[src/rtl/muldiv_pkg.sv]
// Shared encodings for the iterative multiply/divide unit: opcodes, FSM states, flag bit positions.
package muldiv_pkg;

   localparam logic [2:0] OP_MUL   = 3'b000;
   localparam logic [2:0] OP_UMULL = 3'b001;
   localparam logic [2:0] OP_SMULL = 3'b010;
   localparam logic [2:0] OP_UDIV  = 3'b011;
   localparam logic [2:0] OP_SDIV  = 3'b100;

   typedef enum logic [1:0] {
      ST_IDLE  = 2'd0,
      ST_CALC  = 2'd1,
      ST_FIXUP = 2'd2,
      ST_DONE  = 2'd3
   } state_e;

   localparam int FLAG_N = 3;
   localparam int FLAG_Z = 2;
   localparam int FLAG_C = 1;
   localparam int FLAG_V = 0;

   function automatic logic op_valid(input logic [2:0] o);
      return o <= OP_SDIV;
   endfunction

   function automatic logic op_is_div(input logic [2:0] o);
      return (o == OP_UDIV) || (o == OP_SDIV);
   endfunction

endpackage

[src/rtl/muldiv_step.sv]
// One radix-2 iteration: shift-add multiply step or restoring divide step on the {hi,lo} pair.
module muldiv_step #(
   parameter int WIDTH = 32
) (
   input  logic             is_div,
   input  logic [WIDTH-1:0] hi,
   input  logic [WIDTH-1:0] lo,
   input  logic [WIDTH-1:0] m,
   output logic [WIDTH-1:0] hi_nxt,
   output logic [WIDTH-1:0] lo_nxt
);

   logic [WIDTH:0] sum;
   logic [WIDTH:0] shifted;
   logic [WIDTH:0] diff;
   logic           ge;

   always_comb begin
      sum     = {1'b0, hi} + (lo[0] ? {1'b0, m} : '0);
      shifted = {hi, lo[WIDTH-1]};
      // remainder < divisor, so the borrow bit alone tells whether the subtract fits
      diff    = shifted - {1'b0, m};
      ge      = ~diff[WIDTH];
      if (is_div) begin
         hi_nxt = ge ? diff[WIDTH-1:0] : shifted[WIDTH-1:0];
         lo_nxt = {lo[WIDTH-2:0], ge};
      end else begin
         hi_nxt = sum[WIDTH:1];
         lo_nxt = {sum[0], lo[WIDTH-1:1]};
      end
   end

endmodule

[src/rtl/muldiv_unit.sv]
// Iterative multiply/divide unit with start/done handshake; one bit per clock, sign fixup at the end.
module muldiv_unit
   import muldiv_pkg::*;
#(
   parameter int WIDTH = 32
) (
   input  logic             clk,
   input  logic             reset,
   input  logic             start,
   input  logic [2:0]       op,
   input  logic [WIDTH-1:0] src_a,
   input  logic [WIDTH-1:0] src_b,
   output logic             busy,
   output logic             done,
   output logic [WIDTH-1:0] result_lo,
   output logic [WIDTH-1:0] result_hi,
   output logic [3:0]       flags,
   output logic             div0
);

   localparam int CNT_W = $clog2(WIDTH) + 1;

   state_e           state, state_nxt;
   logic [CNT_W-1:0] cnt;
   logic [2:0]       op_q;
   logic [WIDTH-1:0] acc_hi, acc_lo, m;
   logic [WIDTH-1:0] step_hi, step_lo;
   logic             neg_lo, neg_hi, dz, ovf;

   logic             accept, div_zero_req, signed_op, a_neg, b_neg;
   logic [WIDTH-1:0] op_a, op_b;
   logic [2*WIDTH-1:0] prod, prod_neg;
   logic [WIDTH-1:0] res_lo, res_hi;
   logic [3:0]       res_flags;
   logic             wide;

   assign a_neg        = src_a[WIDTH-1];
   assign b_neg        = src_b[WIDTH-1];
   assign signed_op    = (op == OP_SMULL) || (op == OP_SDIV);
   assign op_a         = (signed_op && a_neg) ? -src_a : src_a;
   assign op_b         = (signed_op && b_neg) ? -src_b : src_b;
   assign div_zero_req = op_is_div(op) && (src_b == '0);
   assign accept       = ((state == ST_IDLE) || (state == ST_DONE)) && start && op_valid(op);

   assign busy = (state == ST_CALC) || (state == ST_FIXUP);
   assign done = (state == ST_DONE);

   muldiv_step #(.WIDTH(WIDTH)) u_step (
      .is_div (op_is_div(op_q)),
      .hi     (acc_hi),
      .lo     (acc_lo),
      .m      (m),
      .hi_nxt (step_hi),
      .lo_nxt (step_lo)
   );

   always_ff @(posedge clk or negedge reset) begin
      if (!reset) state <= ST_IDLE;
      else        state <= state_nxt;
   end

   always_comb begin
      state_nxt = state;
      case (state)
         ST_IDLE:  if (accept) state_nxt = div_zero_req ? ST_FIXUP : ST_CALC;
         ST_CALC:  if (cnt == CNT_W'(WIDTH - 1)) state_nxt = ST_FIXUP;
         ST_FIXUP: state_nxt = ST_DONE;
         ST_DONE: begin
            state_nxt = ST_IDLE;
            if (accept) state_nxt = div_zero_req ? ST_FIXUP : ST_CALC;
         end
         default:  state_nxt = ST_IDLE;
      endcase
   end

   always_comb begin
      prod     = {acc_hi, acc_lo};
      prod_neg = -prod;
      res_lo   = acc_lo;
      res_hi   = acc_hi;
      case (op_q)
         OP_MUL:   res_hi = '0;
         OP_SMULL: {res_hi, res_lo} = neg_lo ? prod_neg : prod;
         OP_SDIV: begin
            res_lo = neg_lo ? -acc_lo : acc_lo;
            res_hi = neg_hi ? -acc_hi : acc_hi;
         end
         default: ;
      endcase
      // divide-by-zero parks the raw dividend in acc_lo
      if (dz) begin
         res_lo = '1;
         res_hi = acc_lo;
      end
      wide      = (op_q == OP_UMULL) || (op_q == OP_SMULL);
      res_flags = '0;
      res_flags[FLAG_N] = wide ? res_hi[WIDTH-1] : res_lo[WIDTH-1];
      res_flags[FLAG_Z] = wide ? ~|{res_hi, res_lo} : ~|res_lo;
      res_flags[FLAG_V] = ovf;
   end

   always_ff @(posedge clk or negedge reset) begin
      if (!reset) begin
         cnt       <= '0;
         op_q      <= OP_MUL;
         acc_hi    <= '0;
         acc_lo    <= '0;
         m         <= '0;
         neg_lo    <= 1'b0;
         neg_hi    <= 1'b0;
         dz        <= 1'b0;
         ovf       <= 1'b0;
         result_lo <= '0;
         result_hi <= '0;
         flags     <= '0;
         div0      <= 1'b0;
      end else if (accept) begin
         cnt    <= '0;
         op_q   <= op;
         acc_hi <= '0;
         dz     <= div_zero_req;
         ovf    <= (op == OP_SDIV) && (src_a == {1'b1, {(WIDTH-1){1'b0}}}) && (&src_b);
         neg_lo <= signed_op && (a_neg ^ b_neg);
         neg_hi <= (op == OP_SDIV) && a_neg;
         if (op_is_div(op)) begin
            m      <= op_b;
            acc_lo <= div_zero_req ? src_a : op_a;
         end else begin
            m      <= op_a;
            acc_lo <= op_b;
         end
      end else if (state == ST_CALC) begin
         acc_hi <= step_hi;
         acc_lo <= step_lo;
         cnt    <= cnt + CNT_W'(1);
      end else if (state == ST_FIXUP) begin
         result_lo <= res_lo;
         result_hi <= res_hi;
         flags     <= res_flags;
         div0      <= dz;
      end
   end

endmodule

[config.mk]
export PLATFORM = asap7
export DESIGN_NAME = muldiv_unit
export DESIGN_NICKNAME = d
export VERILOG_FILES = /design/src/rtl/muldiv_pkg.sv /design/src/rtl/muldiv_step.sv /design/src/rtl/muldiv_unit.sv
export SDC_FILE = /design/constraint.sdc
export NUM_CORES = 1
export LEC_CHECK = 0
export BUFFER_PORTS_ARGS = -buffer_cell BUFx2_ASAP7_75t_R
export CAP_MARGIN = 10
export CORE_MARGIN = 2.5
export CORE_UTILIZATION = 45
export CORNER = TC
export DETAILED_ROUTE_END_ITERATION = 8
export HOLD_SLACK_MARGIN = 5.0
export SLEW_MARGIN = 20
export SYNTH_ARGS = -nofsm -noshare
export SYNTH_HDL_FRONTEND = slang
export SYNTH_SLANG_ARGS = --single-unit
[constraint.sdc]
# times in ps, capacitances in fF
create_clock -name clk -period 910 [get_ports clk]
set_input_delay 45.5 -clock clk [delete_from_list [all_inputs] [get_ports clk]]
set_output_delay 45.5 -clock clk [all_outputs]
set_load 2 [all_outputs]
==> results.yml, run 1 <==
run_status:
  status: "complete, no violations"
detailed_routing:
  drt_wl_total_microns: 9680
  drc_errors: 0
  drtIter0Drc: 813
  vias_per_cell: 8.91
  wl_per_cell_microns: 3.30
  m2_length_microns: 3560
  vias: 26100
  wl_m4_microns: 1150
  drtPass1Iterations: 4
  ant_nets: 0
  wl_m3_microns: 4630
yosys:
  yosysUniqueCellTypes: 45
  avgSynthCellArea_sq_um: 0.120
  yosysWarnings: 1
  synth_area_sq_um: 306
  synth_ff_type: "DFFASRHQNx1"
  async_flop_share_pct: 100
  yosys_register_bits: 179
  ys_seq_area_share_pct: 22.2
  syn-instance-count: 2541
timing:
  tns_ps: 0
  maxSlewHeadroom_pct: 22.5
  final_max_slew_viol_count: 0
  finalHoldViolCount: 0
  setup_viol: 0
  fin_crit_sh_pct: 75.2
  tightest_slew_ps: 248
  clock.fmax_ghz: 1.46
  timing.final.ws_setup_ps: 225
  rsz0062_at_grt: "false"
  period_needed_ps: 685
  finClkSkew_ps: 15.6
place:
  numPortBuffers: 139
  routabilityCongestion: 0.644
  post-place-ws_ps: 246
  placed_cells: 2892
  detailed_place_hpwl_microns: 7330
power:
  leakage_nw: 252
  finalPower_mw: 2.91
  pwr_density_cell_nw_per_um2: 8920
  ir_drop_mv: 2.75
  power.switching_mw: 1.34
  combPwrFrac_pct: 68.4
  switching_share_pct: 45.9
  clock_power_share_pct: 9.3
  pwr-share-seq_pct: 22.3
  p_int_mw: 1.57
run:
  drv_cap: 0
global_route:
  grt.overflow.total: 0
  grt_first_pass_wirelength_microns: 13800
  grt_pass1_vias: 22000
  grt_max_degree: 74
  grt_usage_pct: 11.6
layout:
  fillers: 3595
  layout.nets: 2756
  antenna_cells: 0
  instances_no_fill: 2934
  syn_to_final_growth_pct: 6.70
  drive_above_1_share_pct: 38.8
  final_common_cell: "AO21x1"
  utilization_pct: 49.0
  seq_area_sq_um: 67.9
  final_cell_mix: "AO21x1, XNOR2x2, INVx1"
  multi_input_area_sq_um: 213
clock_tree:
  clock_latency_ps: 93
  htreeDepth: 4
  clockBufferDepth: 2
  cts_setup_buffers: 0
  cts.sink_count: 179
  cts_buffers: 17
  cts.repair.resized: 0
  cts_tree: "built"
  root_buffer: "BUFx8"
  path_clk_slew_ps: 18
setup_path:
  reg2reg_depth: 10
  worstSetupPathType: "reg -> reg"
  cp_max_fo: 33
  ff2ff_setup_slack_ps: 225
  setup.worst_path.end: "flags[2]"
  cp-startpoint: "op_q[1]"
  critPathRequiredTime_ps: 975
  cp_data_arrival_time_ps: 749
  worstReg2RegStart: "op_q[1]"
  r2r_end: "flags[2]"
  worst_setup_path_end_kind: "register"
  worstSetupStartpointType: "register"
worst_hold_path:
  min_from: "op[1]"
  hp-class: "in -> reg"
die:
  die_x_microns: 31.1
  dieArea_sq_um: 965
  core_sq_um: 666
  chipHeight_microns: 31.1
  std_cell_rows: 95
  pin_count: 141
  initial_utilization_pct: 45.9
cells by family (layout without fill, tap and decap cells):
| kind of cell | count (synthesis) | in the layout | share of synthesized area (%) |
|---|---|---|---|
| simple gates | 869 | 869 | 26.1 |
| flops | 179 | 179 | 22.2 |
| other cells | 2 | 180 | 0.0286 |
| xor+xnor | 271 | 271 | 14.2 |
| fa+ha+maj | 29 | 29 | 1.32 |
| buf+inv | 410 | 387 | 8.13 |
| compound gates | 781 | 781 | 28.0 |
metal layers:
layer / share of wire [%] / global-route usage (%)
M6: 0 / 0
M4: 12 / 3.59
M7: 0 / 0
M5: 3.5 / 2.94
M2: 37 / 26.7
M3: 48 / 23.0
worst max-delay path, cell delays in order (launching register included):
cell and delay, ps:
DFFASRHQNx1 110, OAI21x1 102, OR2x2 83, AO21x1 120, OR2x2 55, XNOR2x2 27
AND4x1 30, AND5x1 43, AND4x1 32, AND3x1 25, AO22x1 22
worst min-delay path by stage:
stage | end | slack [ps] | cells after the start
2_1_floorplan | acc_hi[0] | 24 | 0
3_3_place_gp | result_lo[1] | 57 | 1
3_5_place_dp | result_lo[6] | 57 | 1
4_1_cts | op_q[0] | 5 | 3
5_1_grt | op_q[1] | 6 | 3
6_report | op_q[1] | 8 | 3
repair_timing:
action                     in CTS  in global routing
setup endpoints to repair       0                  0
hold endpoints to repair       78                  0
hold buffers                    8                  0
per-stage QoR:
| stage | hold WS [ps] | instance area (sq um) |
|---|---|---|
| global route | 5.52 | 326 |
| floorplan | 24.3 | 313 |
| CTS | 5.27 | 326 |
| detailed placement | 57.5 | 316 |
| global placement | 57.2 | 316 |
| finish | 8.13 | 326 |
cell type report:
| class | instances | share of cell area (%) |
|---|---|---|
| Multi-Input combinational cell | 1950 | 65.3 |
| Sequential cell | 179 | 20.8 |
| Timing Repair Buffer | 172 | 4.15 |
| Inverter | 183 | 2.46 |
| Tie cell | 180 | 2.41 |
| Tap cell | 238 | 2.13 |
| Clock buffer | 18 | 1.68 |
| Clock inverter | 14 | 1.09 |
power groups by stage:
stage / combinational [mW] / clock (mW) / sequential (mW)
4_1_cts: 1.97 / 0.272 / 0.641
2_1_floorplan: 1.88 / 0 / 0.458
3_3_place_gp: 1.95 / 0 / 0.644
6_report: 1.99 / 0.271 / 0.649
5_1_grt: 2.06 / 0.281 / 0.657
3_5_place_dp: 1.96 / 0 / 0.647
Yosys cell counts, drive strengths merged (62+ instances only):
cell type | count | area [sq um]
AND2 | 152 | 13.3
NOR2 | 83 | 7.26
BUF | 227 | 16.8
OR3 | 103 | 9.01
OA21 | 173 | 17.7
AOI21 | 62 | 7.23
DFFASRHQN | 179 | 67.9
AND4 | 77 | 7.86
INV | 183 | 8.02
NAND2 | 130 | 11.4
XNOR2 | 243 | 39.0
AND3 | 132 | 11.5
AO21 | 261 | 22.8
OA211 | 96 | 11.2
OR2 | 90 | 7.87
flip-flops by register name (all words and copies together), names as in the netlist:
register and count:
acc_hi 32, acc_lo 32, m 32, result_hi 32, result_lo 32, cnt 6, flags 3, op_q 3
state 2, div0 1, dz 1, neg_hi 1, neg_lo 1, ovf 1
Note: power is estimated with default switching activity, not from simulation.
==> run 2, diff against run 1 <==
--- a/config.mk
+++ b/config.mk
@@ -5,6 +5,7 @@
 export SDC_FILE = /design/constraint.sdc
 export NUM_CORES = 1
 export LEC_CHECK = 0
+export ABC_AREA = 1
 export BUFFER_PORTS_ARGS = -buffer_cell BUFx2_ASAP7_75t_R
 export CAP_MARGIN = 10
 export CORE_MARGIN = 2.5
==> constraint.sdc (replaced) <==
# times in ps, capacitances in fF
create_clock -name clk -period 660 [get_ports clk]
set_input_delay 33 -clock clk [delete_from_list [all_inputs] [get_ports clk]]
set_output_delay 33 -clock clk [all_outputs]
set_load 2 [all_outputs]
==> results.yml, run 2 <==
clock_tree:
  path_clk_slew_ps: 16
  htreeDepth: 4
  clockBufferDepth: 2
  cts_hold_buffers: 25
  cts_tree: "built"
  root_buffer: "BUFx8"
  cts_buffers: 17
  cts.sink_count: 179
  cts_setup_buffers: 0
  clock_latency_ps: 97
setup_path:
  reg2reg_depth: 14
  critPathRequiredTime_ps: 711
  worst_setup_path_end_kind: "register"
  crit_slowest_cell: "DFFASRHQNx1"
  worstSetupStartpointType: "register"
  path_buf_inv: 2
  path_delay_family: "simple AND/OR/NAND/NOR gates"
  worstSetupPathType: "reg -> reg"
  cp_max_fo: 33
  crit_chain: "XNOR2x2, INVx1, NOR2x1, NAND3x1, AOI21x1, OAI21x1, AOI21x1, OAI21x1, NOR2x2, NOR2x2, INVx3, NAND2x1, AOI21x1, OAI22x1"
  worstReg2RegStart: "acc_hi[4]"
  path_common_cell: "AOI21x1"
  ff2ff_setup_slack_ps: 71
  max_stage_delay_ps: 103
  cp_data_arrival_time_ps: 640
  r2r_end: "acc_hi[12]"
timing:
  setup_viol: 0
  final_max_slew_viol_count: 0
  maxSlewHeadroom_pct: 19.3
  finalHoldViolCount: 0
  tns_ps: 0
  clock.fmax_ghz: 1.70
  hold_ws_ps: 8.73
  timing.final.ws_setup_ps: 70.8
  fin_crit_sh_pct: 89.3
  finClkSkew_ps: 23.6
  rsz0062_at_grt: "false"
  tightest_slew_ps: 258
  period_needed_ps: 589
die:
  die_x_microns: 32.1
  std_cell_rows: 99
  initial_utilization_pct: 45.7
  dieArea_sq_um: 1030
  chipHeight_microns: 32.1
  core_sq_um: 723
  pin_count: 141
detailed_routing:
  drt_wl_total_microns: 10400
  highest_layer: "M6"
  drtPass1Iterations: 4
  vias: 28100
  wl_m4_microns: 1290
  drc_errors: 0
  m2_length_microns: 3730
  wl_m3_microns: 5120
  vias_per_cell: 8.06
  drtIter0Drc: 557
  wl_per_cell_microns: 2.99
  ant_nets: 0
yosys:
  synthXorXnorAreaFrac_pct: 6.00
  ys_seq_area_share_pct: 20.5
  yosysWarnings: 1
  synth_ff_type: "DFFASRHQNx1"
  yosys.area_share.simple_pct: 31.1
  synth_compound_area_share_pct: 32.3
  async_flop_share_pct: 100
  avgSynthCellArea_sq_um: 0.110
  yosys-top-cells-area: "DFFASRHQNx1, AO21x1, NOR2x1"
  yosysUniqueCellTypes: 50
  synth_comb_area_leader: "compound AO/OA/AOI/OAI gates"
  synthAdderAreaFrac_pct: 0.265
  yosys.area.top_type_share_pct: 20.5
  synth_area_sq_um: 330
  yosys_register_bits: 179
  synth.largest_area_cell: "DFFASRHQNx1"
  yosysMostFrequentCell: "AO21x1"
  synth_commonest_cells: "AO21x1, INVx1, NOR2x1, NAND2x1, OAI21x1"
  syn-instance-count: 3010
global_route:
  grt_usage_pct: 11.8
  grt.overflow.total: 0
  grt_pass1_vias: 24100
  grt_max_degree: 94
  grt_first_pass_wirelength_microns: 15000
layout:
  fillers: 4071
  instances_no_fill: 3491
  drive_above_1_share_pct: 21.7
  antenna_cells: 0
  layout.nets: 3304
  final_cell_mix: "AO21x1, INVx1, NOR2x1"
  syn_to_final_growth_pct: 7.34
  multi_input_area_sq_um: 230
  final_common_cell: "AO21x1"
  seq_area_sq_um: 67.9
power:
  leakage_nw: 255
  pwr_density_cell_nw_per_um2: 12500
  ir_drop_mv: 4.45
  finalPower_mw: 4.42
worst_hold_path:
  hold_end: "acc_lo[17]"
  hp-class: "in -> reg"
  min_path_cells: 5
  min_from: "src_a[17]"
run_status:
  status: "complete, no violations"
place:
  post-place-ws_ps: 102
  detailed_place_hpwl_microns: 8420
  numPortBuffers: 139
  placed_cells: 3431
  routabilityCongestion: 0.645
run:
  drv_cap: 0
run 2: worst max-delay path by stage:
stage | start | end | slack [ps] | depth (start not counted)
floorplan | acc_lo[31] | acc_hi[19] | 193 | 19
global placement | m[0] | acc_hi[12] | 110 | 16
detailed placement | m[0] | acc_hi[12] | 102 | 16
CTS | m[0] | acc_hi[12] | 94 | 16
global route | acc_hi[4] | acc_hi[12] | 66 | 14
finish | acc_hi[4] | acc_hi[12] | 71 | 14
run 2: cell type report:
cell class | instances | share of cell area [%]
multi-input cells | 2251 | 64.9
flip-flops and latches | 179 | 19.1
inverters | 395 | 4.95
repair buffers | 207 | 4.66
tie cells | 180 | 2.22
well taps | 248 | 2.04
clock buffers | 22 | 1.76
clock inverters | 9 | 0.349
run 2: power by group:
group	leakage, nW	total (mW)	switching (mW)	internal (mW)
Clock	11.1	0.358	0.149	0.209
Combinational	214	3.27	1.92	1.35
Sequential	30.7	0.795	0.253	0.542
run 2: logic make-up (layout without fill, tap and decap cells):
logic type      after synthesis  in the layout
simple gates               1106           1106
other cells                   2            180
compound gates             1017           1017
xor+xnor                    123            123
fa+ha+maj                     5              5
flops                       179            179
buf+inv                     578            633
run 2: layer usage:
metal | track usage, % | up-vias
M3 | 24.0 | 2099
M6 | 0 | 0
M7 | 0 | -
M2 | 26.7 | 15700
M1 | - | 10200
M4 | 3.93 | 184
M5 | 2.43 | 2
run 2: through the flow:
stage / instance area [sq um] / util (%)
4_1_cts: 354 / 48.9
3_3_place_gp: 345 / 47.6
6_report: 355 / 49.1
2_1_floorplan: 338 / -
3_5_place_dp: 345 / 47.6
5_1_grt: 355 / 49.1
run 2: tightest hold or removal path: cells and delay by family:
family | cells | cell delay [ps]
AO/OA/AOI/OAI | 3 | 48
buffers and inverters | 1 | 19
AND/OR/NAND/NOR | 1 | 11
==> run 3, diff against run 2 <==
--- a/config.mk
+++ b/config.mk
@@ -5,7 +5,6 @@
 export SDC_FILE = /design/constraint.sdc
 export NUM_CORES = 1
 export LEC_CHECK = 0
-export ABC_AREA = 1
 export BUFFER_PORTS_ARGS = -buffer_cell BUFx2_ASAP7_75t_R
 export CAP_MARGIN = 10
 export CORE_MARGIN = 2.5
==> results.yml, run 3 (synthesis results as in run 1) <==
global_route:
  grt_usage_pct: 11.6
  grt_first_pass_wirelength_microns: 13900
  grt.overflow.total: 0
  grt_pass1_vias: 22200
  grt_max_degree: 114
power:
  leakage_nw: 261
  ir_drop_mv: 3.89
  switching_share_pct: 45.8
  power.switching_mw: 1.86
  combPwrFrac_pct: 71.3
  clock_power_share_pct: 9.3
  pwr_density_cell_nw_per_um2: 12200
  pwr-share-seq_pct: 19.4
  p_int_mw: 2.20
worst_hold_path:
  min_from: "start"
  hp-class: "in -> reg"
  min_path_cells: 4
  hold_end: "op_q[2]"
timing:
  maxSlewHeadroom_pct: 29.7
  finalHoldViolCount: 0
  setup_viol: 0
  fin_crit_sh_pct: 89.1
  finClkSkew_ps: 19.7
  rsz0062_at_grt: "false"
  hold_ws_ps: 7.05
  final_max_slew_viol_count: 0
  tightest_slew_ps: 225
  timing.final.ws_setup_ps: 72.0
  clock.fmax_ghz: 1.70
  tns_ps: 0
  period_needed_ps: 588
clock_tree:
  cts_buffers: 17
  cts.sink_count: 179
  root_buffer: "BUFx8"
  clock_latency_ps: 94
  cts_tree: "built"
  clockBufferDepth: 2
  htreeDepth: 4
  path_clk_slew_ps: 18
detailed_routing:
  vias: 26300
  ant_nets: 0
  drtPass1Iterations: 5
  wl_m4_microns: 1230
  drtIter0Drc: 732
  wl_per_cell_microns: 3.23
  drt_wl_total_microns: 9720
  vias_per_cell: 8.73
  wl_m3_microns: 4650
  drc_errors: 0
  m2_length_microns: 3540
setup_path:
  worstSetupPathType: "reg -> reg"
  r2r_end: "flags[2]"
  reg2reg_depth: 11
  ff2ff_setup_slack_ps: 72
  cp_data_arrival_time_ps: 658
  worstSetupStartpointType: "register"
  critPathRequiredTime_ps: 730
  worst_setup_path_end_kind: "register"
  cp_max_fo: 10
  worstReg2RegStart: "acc_lo[0]"
layout:
  final_common_cell: "AO21x1"
  drive_above_1_share_pct: 40.4
  seq_area_sq_um: 67.9
  layout.nets: 2828
  syn_to_final_growth_pct: 9.01
  final_cell_mix: "AO21x1, XNOR2x2, INVx1"
  multi_input_area_sq_um: 213
  fillers: 3588
  antenna_cells: 0
  instances_no_fill: 3006
run_status:
  status: "complete, no violations"
place:
  numPortBuffers: 139
  routabilityCongestion: 0.640
  placed_cells: 2948
  detailed_place_hpwl_microns: 7460
  post-place-ws_ps: 80.0
die:
  pin_count: 141
  chipHeight_microns: 31.1
  die_x_microns: 31.1
  std_cell_rows: 95
  initial_utilization_pct: 45.9
  dieArea_sq_um: 965
  core_sq_um: 666
run:
  drv_cap: 0
## run 3: cell count changes in the layout (fill, tap and decap cells not counted), moves of 78 or more
cell,change
INVx1,-200
OAI21x1,-171
AO21x1,-148
NAND2x1,-147
OR2x2,+78
XNOR2x2,+209
AOI21x1,-114
NOR2x1,-262
OA211x2,+86
## run 3: worst max-delay path: stages, from the launching register on
cell,delay (ps)
DFFASRHQNx1,91
AND4x1,71
AND4x1,71
AND4x1,78
OR3x1,28
AO32x1,31
AND5x1,43
AND3x1,25
AND5x1,42
AND5x1,39
AO21x1,19
AO22x1,21
## run 3: how the worst max path moves through the flow
stage / from / endpoint / slack [ps] / cells past startpoint
3_5_place_dp: src_b[0] / acc_lo[2] / 80 / 12
6_report: acc_lo[0] / flags[2] / 72 / 11
2_1_floorplan: acc_lo[0] / acc_hi[31] / 8 / 19
4_1_cts: acc_lo[0] / flags[2] / 83 / 11
3_3_place_gp: acc_lo[0] / flags[2] / 88 / 11
5_1_grt: acc_lo[0] / flags[2] / 67 / 11
## run 3: power groups by stage
stage	Combinational, mW	Clock [mW]	Sequential (mW)
floorplan	2.59	0	0.631
global placement	2.85	0	0.787
detailed placement	2.86	0	0.790
CTS	2.87	0.380	0.782
global route	3.00	0.391	0.798
finish	2.90	0.378	0.787
## run 3: repair_timing
action / 4_1_cts / 5_1_grt
hold buffers: 20 / 5
endpoints found under the setup margin: 0 / 0
hold endpoints to repair: 77 / 21
setup buffers: 0 / 0
## run 3: layer usage
metal / vias up / track usage [%] / share of wire, %
M2: 14700 / 26.6 / 36
M6: 0 / 0 / 0.010
M3: 2068 / 23.3 / 48
M1: 9230 / - / -
M5: 4 / 2.61 / 3.1
M4: 205 / 3.95 / 13
M7: - / 0 / 0
## run 3: cell type report
cell class / instances / share of cell area (%)
multi-input combinational: 1950 / 63.9
sequential: 179 / 20.4
timing repair buffer: 244 / 5.96
inverter: 183 / 2.41
tie: 180 / 2.36
tap: 238 / 2.08
clock buffer: 17 / 1.59
clock inverter: 15 / 1.34
## run 3: metrics by stage
step	cell area [sq um]	utilization, %	power, mW
detailed placement	321	48.2	3.65
floorplan	313	-	3.22
global route	333	50.0	4.18
global placement	321	48.2	3.64
CTS	332	49.9	4.04
finish	333	50.0	4.06
